`src/rtl/regfile_wb_ctrl.sv`:
```
// Write-back arbiter (ALU/LSU onto the single RF write port) plus RAW/WAW hazard scoreboard.
// Latency: grant -> registered rf write next cycle -> pending clear visible one cycle later.
// Backpressure: loser of arbitration holds its request; issue_ready drops while a source/dest is in flight.
module regfile_wb_ctrl #(
    parameter int ADDRESS_WIDTH = 5,
    parameter int DATA_WIDTH    = 32,
    parameter int MAX_WAIT      = 4
) (
    input  logic                        clk,
    input  logic                        rst,
    input  logic                        issue_valid,
    input  logic [ADDRESS_WIDTH-1:0]    issue_rs1,
    input  logic [ADDRESS_WIDTH-1:0]    issue_rs2,
    input  logic [ADDRESS_WIDTH-1:0]    issue_rd,
    input  logic                        issue_rd_we,
    output logic                        issue_ready,
    input  logic                        alu_valid,
    input  logic [ADDRESS_WIDTH-1:0]    alu_rd,
    input  logic [DATA_WIDTH-1:0]       alu_data,
    output logic                        alu_ready,
    input  logic                        lsu_valid,
    input  logic [ADDRESS_WIDTH-1:0]    lsu_rd,
    input  logic [DATA_WIDTH-1:0]       lsu_data,
    output logic                        lsu_ready,
    output logic                        rf_we,
    output logic [ADDRESS_WIDTH-1:0]    rf_waddr,
    output logic [DATA_WIDTH-1:0]       rf_wdata,
    output logic [2**ADDRESS_WIDTH-1:0] pending
);
    localparam int         NUM_REGS   = 2**ADDRESS_WIDTH;
    localparam logic [3:0] WAIT_LIMIT = 4'(MAX_WAIT);

    typedef struct packed {
        logic [ADDRESS_WIDTH-1:0] rd;
        logic [DATA_WIDTH-1:0]    data;
    } wb_req_t;

    wb_req_t             win_req;
    logic                alu_win;
    logic                lsu_win;
    logic                grant;
    logic                issue_fire;
    logic [3:0]          wait_cnt;
    logic [NUM_REGS-1:0] pend_q;
    logic [NUM_REGS-1:0] pend_nxt;

    // LSU wins by default; ALU is forced through once it has lost MAX_WAIT cycles in a row.
    always_comb begin
        alu_win = alu_valid & (~lsu_valid | (wait_cnt == WAIT_LIMIT));
        lsu_win = lsu_valid & ~alu_win;
        grant   = alu_win | lsu_win;
        win_req = alu_win ? '{rd: alu_rd, data: alu_data} : '{rd: lsu_rd, data: lsu_data};
    end

    assign alu_ready   = alu_win;
    assign lsu_ready   = lsu_win;
    assign issue_ready = ~pend_q[issue_rs1] & ~pend_q[issue_rs2] & ~(issue_rd_we & pend_q[issue_rd]);
    assign issue_fire  = issue_valid & issue_ready;
    assign pending     = pend_q;

    // Set is applied after clear so a same-edge re-issue of the committing register stays pending.
    always_comb begin
        pend_nxt = pend_q;
        if (rf_we) begin
            pend_nxt[rf_waddr] = 1'b0;
        end
        if (issue_fire && issue_rd_we && (issue_rd != '0)) begin
            pend_nxt[issue_rd] = 1'b1;
        end
        pend_nxt[0] = 1'b0;
    end

    always_ff @(posedge clk) begin
        if (rst) begin
            pend_q   <= '0;
            wait_cnt <= '0;
            rf_we    <= 1'b0;
            rf_waddr <= '0;
            rf_wdata <= '0;
        end else begin
            pend_q <= pend_nxt;
            if (!alu_valid || alu_win) begin
                wait_cnt <= '0;
            end else if (wait_cnt != WAIT_LIMIT) begin
                wait_cnt <= wait_cnt + 4'd1;
            end
            rf_we <= grant && (win_req.rd != '0);
            if (grant) begin
                rf_waddr <= win_req.rd;
                rf_wdata <= win_req.data;
            end
        end
    end
endmodule

```
`config.mk`:
```
export PLATFORM = asap7
export DESIGN_NAME = regfile_wb_ctrl
export DESIGN_NICKNAME = d
export VERILOG_FILES = /design/src/rtl/regfile_wb_ctrl.sv
export SDC_FILE = /design/constraint.sdc
export NUM_CORES = 1
export LEC_CHECK = 0
export BUFFER_PORTS_ARGS = -buffer_cell BUFx2_ASAP7_75t_R
export CAP_MARGIN = 20
export CORE_AREA = 1 1 14.6 14.8
export CORNER = TC
export DETAILED_ROUTE_END_ITERATION = 12
export DIE_AREA = 0 0 15.6 15.8
export GPL_ROUTABILITY_DRIVEN = 0
export PLACE_DENSITY = 0.67
export SYNTH_ARGS = -nofsm -noshare
export SYNTH_HDL_FRONTEND = slang
export SYNTH_SLANG_ARGS = --single-unit
```
`constraint.sdc`:
```
# times in ps, capacitances in fF
create_clock -name clk -period 420 [get_ports clk]
set_input_delay 84 -clock clk [delete_from_list [all_inputs] [get_ports clk]]
set_output_delay 84 -clock clk [all_outputs]
set_load 1 [all_outputs]
```
## After elaboration in Yosys (flattened, before gate mapping)

Index checks and enable logic that the tools add are counted.
W data, S select, Z words.

| word-level totals | value |
|---|---|
| register bits | 74 |
| bits of input ports | 95 |
| output and inout port bits | 73 |
| word-level logic and storage cells | 54 |

| cells by class | value |
|---|---|
| $add $sub $neg | 1 |
| $lt $le $gt $ge | 6 |
| equal/unequal tests | 2 |
| mux-type cells | 13 |
| bitwise gates (word level) | 16 |
| reductions and logical operators | 10 |

Operators by type and width:

| cell | count |
|---|---|
| $mux W32 | 2 |
| $mux W37 | 1 |
| $and A32 B32 Y32 | 1 |
| $not A32 Y32 | 1 |
| $or A32 B32 Y32 | 1 |
| $lt A5 B6 Y1 const B | 4 |
| $bmux W1 S5 | 3 |
| $demux W1 S5 | 2 |
| $ge A5 B1 Y1 const B | 2 |
| $reduce_bool A5 Y1 | 2 |
| $and A1 B1 Y1 | 6 |
| $logic_and A1 B1 Y1 | 5 |
| $mux W1 | 5 |
| $not A1 Y1 | 5 |
| $add A4 B1 Y4 const B | 1 |
| $eq A4 B3 Y1 const B | 1 |
| $ne A4 B3 Y1 const B | 1 |
| $or A1 B1 Y1 | 2 |
| $reduce_or A2 Y1 | 1 |
| $logic_not A1 Y1 | 1 |
| $logic_or A1 B1 Y1 | 1 |

## Longest topological paths before layout

Gate-level depths: netlist (run 1).

| depth | value |
|---|---|
| word-level depth | 9 |
| gate-level depth with buffers | 12 |
| mapped depth without buffers | 8 |

## Worst setup path after synthesis (run 1)

Ideal clock, no wire load.

| path | value |
|---|---|
| kind | input-to-output |
| start | in issue_rs2[0] |
| end | out issue_ready |
| data arrival time | 339.0 ps |
| data required time | 336.0 ps |
| path slack | -3.0 ps |
| cell stages on the path | 10 |
| path buffers | 3 |
| path through | BUFx6f -> AND2x4 -> OA211x2 -> AO21x1 -> OR5x1 -> OA211x2 -> OR3x1 -> BUFx6f -> BUFx12f -> INVx1 |

| on the way | value |
|---|---|
| cells in the longest elaborated chain, start to end | 5 |

Ends and longest elaborated chain:

| element | line | text |
|---|---|---|
| start: declaration | 13 | `input logic [ADDRESS_WIDTH-1:0] issue_rs2,` |
| $bmux W1 S5 | 57 | `assign issue_ready = ~pend_q[issue_rs1] & ~pend_q[issue_rs2] & ~(issue_rd_we & pend_q[issue_rd]);` |
| $mux W1 (not written as such) | 57 |  |
| $not A1 Y1 | 57 |  |
| $and A1 B1 Y1 (2 in series) | 57 |  |
| end: declaration | 16 | `output logic issue_ready,` |

Every way passes these cells. The select of a mux whose other input is x is not followed.

## Worst setup path in the final report (run 1)

| path | value |
|---|---|
| start | reg pend_q[7], in the netlist pending[7] |
| end | out issue_ready |

| on the way | value |
|---|---|
| cells in the longest elaborated chain, start to end | 5 |
| elaborated cells between the ends (all ways) | 12 |
| classes of those cells | 6 x mux; 6 x bitwise |

Ends and longest elaborated chain:

| element | line | text |
|---|---|---|
| start: declaration | 44 | `logic [NUM_REGS-1:0] pend_q;` |
| start signal: assignment | 81 | `pend_q <= pend_nxt;` |
| $bmux W1 S5 | 57 |  |
| $mux W1 (not written as such) | 57 |  |
| $not A1 Y1 or $and A1 B1 Y1 (tied branches) | 57 |  |
| $and A1 B1 Y1 or $not A1 Y1 (tied branches) | 57 |  |
| $and A1 B1 Y1 (*) | 57 |  |

Every way passes the cells marked *; elsewhere a longest branch is shown, timed or not. The select of a mux whose other input is x is not followed.

==> metrics.cfg, run 1 <==
[status]
status=complete, but fails checks
violations=negative setup slack

[grt]
grt_pass1_vias=5674
grt_pass1_wl_mm=2.891
grt_util_all_layers=0.09211
overflow=0
grt_start_max_net_pins=42

[placed_design]
numPortBuffers=166
dpl.hpwl_mm=1.489
placed_area_um2=86.63

[synthesis]
yosysUniqueCellTypes=33
syn_nets=739
ys_seq_area_frac=0.2931
synth_area_um2=72.64
synth-compound-area-share=0.3063
synth_fa_ha_area_frac=0
ys_warn_count=1
synth-seq-cells=73
syn-instance-count=644
synth_simple_gate_area_share=0.2754
synth_area_per_cell_um2=0.1128
synth_xor_area_frac=0.004416
synth_comb_area_leader=compound AO/OA/AOI/OAI gates

[run]
max-cap-violations=0

[cells_and_area]
fillers=1013
nets=926
design_area_um2=90.48
insertedDiodeCount=0
mostFrequentLayoutCells=BUFx2, AO21x1, INVx1
area_growth_pct=24.57
final_layout_size_suffix_gt1_frac=0.4551
layout_commonest_cell=BUFx2

[detailed_routing]
wl_m4_um=253
detail_route.wl_per_cell_um=2.017
top_layer_used=M5
avgViaCountPerCell=6.671
wl_m3_um=841
dr.pass1.iters=4
num_vias=6237
drt-m2-wl_um=693
drtIter0Drc=224
ant_nets=0
drc=0
totalWireLength_mm=1.886

[power]
ir_worst_vdd_uv=1902
cellLeakagePower_nw=85.15
power_density_nw_per_um2=5385

[clocking]
cts_sinks=73
clk_path_buf_depth=2
cts_buffers=9
path_clk_slew_ps=25
htree_levels=3
cts_tree=done
clk_latency_ps=64
cts-root-buf=BUFx4

[worst_setup_path]
worstPathArrival_ps=352
crit_type=flop to output pin
cp.required_ps=336
cp-start-kind=flop
slowest_stage=DFFHQNx1
cpPeakStageDelay_ps=69
cp_cell_sequence=INVx1, AO21x1, AO32x1, OR5x1, OA21x2, OR3x1, INVx2, BUFx3
crit_path_end_kind=output pin
cp_max_fo=3

[sta]
slew_viol_final=0
rsz0062_at_grt=true
hold_slack_ps=59.75
hold_viol=0
slew_headroom=0.5736
setup_ws_ps=-15.89
finalClockSkew_ps=4.272
finalCritPeriodShare=1.038
min_period_ps=435.9
worst_slew_pin_slew_ps=136.5
setup_violations=1
fmax_mhz=2294

[floorplan]
io_pins=168
die_area_um2=246.5
coreArea_um2=183.0
die_h_um=15.80
std_cell_rows=50
die_w_um=15.60
initial_core_util=0.3970

[hold_path]
hold_class=input pin to flop

[cell families (layout without fill, tap and decap cells)]
logic type,count (synthesis),after routing
compound gates,206,206
xor+xnor,2,2
buf+inv,139,330
flops,73,73
other cells,1,1
simple gates,223,223
[cell type report]
cell class              instances  area [um2]  area share
clock buffers                  12       1.531     0.01692
clock inverters                 3      0.2479    0.002739
inverters                      92       4.039     0.04463
multi-input cells             431       42.57      0.4705
flip-flops and latches         73       21.37      0.2362
well taps                     100       2.916     0.03223
tie cells                       1     0.04374   0.0004834
repair buffers                223       17.76      0.1963
[Yosys cell counts, drive strengths merged]
cell | instances | share of area
AO21 | 92 | 0.11
INV | 92 | 0.055
DFFHQN | 73 | 0.29
NAND2 | 67 | 0.081
OA211 | 57 | 0.092
AND2 | 56 | 0.068
BUF | 47 | 0.065
NOR2 | 30 | 0.036
AND3 | 25 | 0.030
AOI21 | 16 | 0.026
OR3 | 16 | 0.019
OR4 | 16 | 0.023
AOI211 | 12 | 0.029
OA21 | 11 | 0.015
AO32 | 8 | 0.013
OR2 | 5 | 0.0060
OR5 | 4 | 0.0064
AND4 | 3 | 0.0042
OAI21 | 3 | 0.0048
AO222 | 2 | 0.0048
AOI221 | 2 | 0.0056
XOR2 | 2 | 0.0044
AND5 | 1 | 0.0016
AO221 | 1 | 0.0020
AO22 | 1 | 0.0018
OA22 | 1 | 0.0020
TIELO | 1 | 0.00060
[per-stage QoR]
step / setup TNS, ps / total power [W] / setup WS, ps / utilization / std cells
after floorplan: 0 / 0.0003150 / 0.6442 / - / 644
after global placement: -189.6 / 0.0003477 / -17.96 / 0.4735 / 899
after detailed placement: -207.1 / 0.0003477 / -19.88 / 0.4735 / 899
after CTS: -17.43 / 0.0004876 / -14.26 / 0.4944 / 935
after global routing: -23.32 / 0.0005017 / -23.32 / 0.4945 / 935
final: -15.89 / 0.0004873 / -15.89 / 0.4945 / 935
[flip-flops by register name, summed over array words and instances (netlist names)]
signal / cells
rf_wdata: 32
pending: 31
rf_waddr: 5
wait_cnt: 4
rf_we: 1
[layer usage]
metal,vias up,GRT usage
M1,2566,-
M2,3169,0.1973
M3,422,0.1711
M4,80,0.04627
M5,0,0.03900
M6,0,0
M7,-,0
[repair_timing]
item / 4_1_cts / 5_1_grt
gates resized for setup: 9 / 1
pin swaps: 12 / 3
hold endpoints to repair: 0 / 0
cloned: 0 / 0
endpoints found under the setup margin: 1 / 2
hold buffers: 0 / 0
setup buffers: 21 / 2
[path summary, 6_finish.rpt]
kind | startpoint | to | slack [ps] | depth (start not counted)
worst max-delay path | pending[7] | issue_ready | -16 | 8
worst min-delay path | alu_valid | wait_cnt[2] | 60 | 3
worst max register to register | pending[7] | pending[17] | 26 | 10
worst min register to register | pending[30] | pending[30] | 67 | 2
[critical path: cells and delay by family, from the launching register on]
kind / cells / cell delay (ps)
DFF: 1 / 69
and+or+nand+nor: 2 / 86
buffers and inverters: 3 / 50
AOI/OAI and AO/OA: 3 / 81
[report_power, final]
| part | internal (W) | leakage, nW | switching, W |
|---|---|---|---|
| Combinational | 0.0000617 | 66.2 | 0.0000567 |
| Sequential | 0.000215 | 16.6 | 0.00000759 |
| Clock | 0.0000717 | 2.28 | 0.0000749 |
| Total | 0.000348 | 85.1 | 0.000139 |
Power figures use the tool's default switching activity.
==> run 2: changes to the inputs <==
ABC_AREA = 1   (was default)
CORE_AREA = 1 1 15.1 15.3   (was 1 1 14.6 14.8)
DIE_AREA = 0 0 16.1 16.3   (was 0 0 15.6 15.8)
==> run 2 against run 1 <==
The flow now finishes without violations. Clock power is 18% higher. Synthesized cell count rose by 4.3%. First-iteration DRC count decreased by 44%. Largest power group unchanged.
==> metrics.cfg, run 2 <==
[clocking]
clk_latency_ps=65  ; was 64 ps
htree_levels=3  ; unchanged
cts_sinks=73  ; unchanged
cts_buffers=9  ; unchanged
cts-root-buf=BUFx4  ; unchanged
cts_tree=done  ; unchanged
cts_setup_buffers=0  ; was 21
path_clk_slew_ps=26  ; was 25 ps
postCtsHoldBufs=0  ; unchanged
clk_path_buf_depth=2  ; unchanged
post_cts_resized=0  ; was 9

[worst_setup_path]
worstPathArrival_ps=308  ; was 352 ps
crit_type=flop to output pin  ; unchanged
cpPeakStageDelay_ps=66  ; was 69 ps
cp_max_fo=15  ; was 3
path_delay_family=simple AND/OR/NAND/NOR gates  ; unchanged
reg2reg_depth=9  ; was 10
cp_num_buf_inv=1  ; was 3
cp.required_ps=336  ; about the same
cp-start-kind=flop  ; unchanged
rrSetupSlack_ps=91  ; was 26 ps
r2r-start=wait_cnt[0]  ; was pending[7]
slowest_stage=DFFHQNx1  ; unchanged
cp_cell_sequence=NAND2x1, OA21x2, NOR2x1, BUFx2  ; was INVx1, AO21x1, AO32x1, OR5x1, OA21x2, OR3x1, INVx2, BUFx3
rr_endpoint=rf_we  ; was pending[17]
crit_path_end_kind=output pin  ; unchanged

[floorplan]
die_w_um=16.10  ; was 15.60 um
die_area_um2=262.4  ; was 246.5 um2
initial_core_util=0.3971  ; was 0.3970
coreArea_um2=197.1  ; was 183.0 um2
std_cell_rows=52  ; was 50
io_pins=168  ; unchanged
die_h_um=16.30  ; was 15.80 um

[detailed_routing]
drt-m2-wl_um=759  ; was 693 um
totalWireLength_mm=2.039  ; was 1.886 mm
drc=0  ; unchanged
dr.pass1.iters=4  ; unchanged
avgViaCountPerCell=7.069  ; was 6.671
detail_route.wl_per_cell_um=2.207  ; was 2.017 um
num_vias=6532  ; was 6,237
ant_nets=0  ; unchanged
wl_m3_um=944  ; was 841 um
drtIter0Drc=125  ; was 224
wl_m4_um=233  ; was 253 um

[synthesis]
synth_area_per_cell_um2=0.1165  ; was 0.1128 um2
post-synth-top-count-cell=INVx1
syn_nets=767  ; was 739
synth_common_cells=INVx1, NOR2x1, DFFHQNx1  ; was AO21x1, INVx1, DFFHQNx1
ys.flop_type=DFFHQNx1  ; unchanged
syn-instance-count=672  ; was 644
yosysTopAreaCellShare=0.2719  ; was 0.2931
yosysUniqueCellTypes=27  ; was 33
synth_area_um2=78.28  ; was 72.64 um2
ys_warn_count=1  ; unchanged
ys_seq_area_frac=0.2719  ; was 0.2931
yosysTopAreaCell=DFFHQNx1  ; unchanged
synth-seq-cells=73  ; unchanged
async_reset_ff_frac=0  ; unchanged
synth_area_leaders=DFFHQNx1, NOR2x1, AOI21x1  ; was DFFHQNx1, AO21x1, OA211x2

[sta]
rsz0062_at_grt=false  ; was true
tns_ps=0  ; was -15.89 ps
min_period_ps=392.0  ; was 435.9 ps
finalClockSkew_ps=5.218  ; was 4.272 ps
hold_viol=0  ; unchanged
worst_slew_pin_slew_ps=141.8  ; was 136.5 ps
setup_violations=0  ; was 1
fmax_mhz=2551  ; was 2294 MHz
slew_headroom=0.5569  ; was 0.5736
finalCritPeriodShare=0.9334  ; was 1.038
slew_viol_final=0  ; unchanged

[cells_and_area]
final_layout_size_suffix_gt1_frac=0.3354  ; was 0.4551
fillers=1061  ; was 1,013
seqCellArea_um2=21.29  ; was 21.37 um2
utilization=0.4700  ; was 0.4945
area_growth_pct=18.36  ; was 24.57%
multi_input_area_um2=47.59  ; was 42.57 um2
regMostFlops=rf_wdata  ; unchanged
design_area_um2=92.66  ; was 90.48 um2
layout_commonest_cell=BUFx2  ; unchanged
largest_register_ffs=32  ; unchanged
insertedDiodeCount=0  ; unchanged
nets=910  ; was 926
mostFrequentLayoutCells=BUFx2, INVx1, NOR2x1  ; was BUFx2, AO21x1, INVx1
stdcell_count=924  ; was 935

[hold_path]
min_path_cells=3  ; unchanged
worstHoldEndpoint=rf_waddr[4]  ; was wait_cnt[2]
hold_class=input pin to flop  ; unchanged
hold_start=lsu_rd[4]  ; was alu_valid

[placed_design]
placed_cells=908  ; was 899
placed_area_um2=90.03  ; was 86.63 um2
numPortBuffers=166  ; unchanged
dpl.hpwl_mm=1.549  ; was 1.489 mm

[grt]
overflow=0  ; unchanged
grt_start_max_net_pins=39  ; was 42
grt_util_all_layers=0.09399  ; was 0.09211
grt_pass1_vias=6141  ; was 5,674
grt_pass1_wl_mm=3.160  ; was 2.891 mm

[run]
max-cap-violations=0  ; unchanged

[status]
status=complete, no violations  ; was complete, but fails checks

[power]
ir_worst_vdd_uv=2676  ; was 1902 uV
power_density_nw_per_um2=5619  ; was 5385 nW/um2
cellLeakagePower_nw=76.52  ; was 85.15 nW

run 2: routing by layer:
metal	part of all wire	global-route usage
M7	0	0
M4	0.11	0.04476
M6	0	0
M5	0.050	0.03411
M3	0.46	0.1784
M2	0.37	0.2035
run 2: worst max-delay path by stage:
stage            startpoint          end  cells after the start
3_5_place_dp   issue_rs1[0]  issue_ready                     10
6_report        wait_cnt[0]    alu_ready                      4
2_1_floorplan  issue_rs1[1]  issue_ready                     10
4_1_cts         wait_cnt[0]    alu_ready                      4
5_1_grt         wait_cnt[0]    alu_ready                      4
3_3_place_gp   issue_rs1[0]  issue_ready                     10
run 2: metrics by stage:
stage	total power [W]	hold slack, ps	worst slack [ps]
floorplan	0.0003272	67.28	47.57
global placement	0.0003557	66.86	34.66
detailed placement	0.0003557	66.81	34.05
CTS	0.0005223	42.31	26.44
global route	0.0005356	40.89	14.22
finish	0.0005206	43.41	27.98
run 2: worst register-to-register path: cells and delay by family, from the launching register on:
family          cells  stage delay, ps
buf+inv             1              15
flops               1              66
simple gates        5             156
compound gates      3              90
run 2: layout make-up:
type	instances	share of cell area
tap	104	0.03273
multi-input combinational	453	0.5136
clock buffer	12	0.01904
timing repair buffer	186	0.1507
inverter	91	0.04437
tie	1	0.0004721
sequential	73	0.2297
clock inverter	4	0.009284
run 2: cells by family after synthesis:
family,after synthesis,synth area share
DFF,73,0.2719
xor gates and xnor gates,1,0.002049
AOI/OAI and AO/OA,234,0.3304
buffers and inverters,145,0.1196
other,1,0.0005588
and+or+nand+nor,218,0.2755
run 2: report_power, final:
| group | total, W | internal (W) | switching [W] |
|---|---|---|---|
| logic | 0.000128 | 0.0000531 | 0.0000753 |
| clock network | 0.000173 | 0.0000886 | 0.0000845 |
| registers | 0.000219 | 0.000215 | 0.00000422 |
| total | 0.000521 | 0.000357 | 0.000164 |
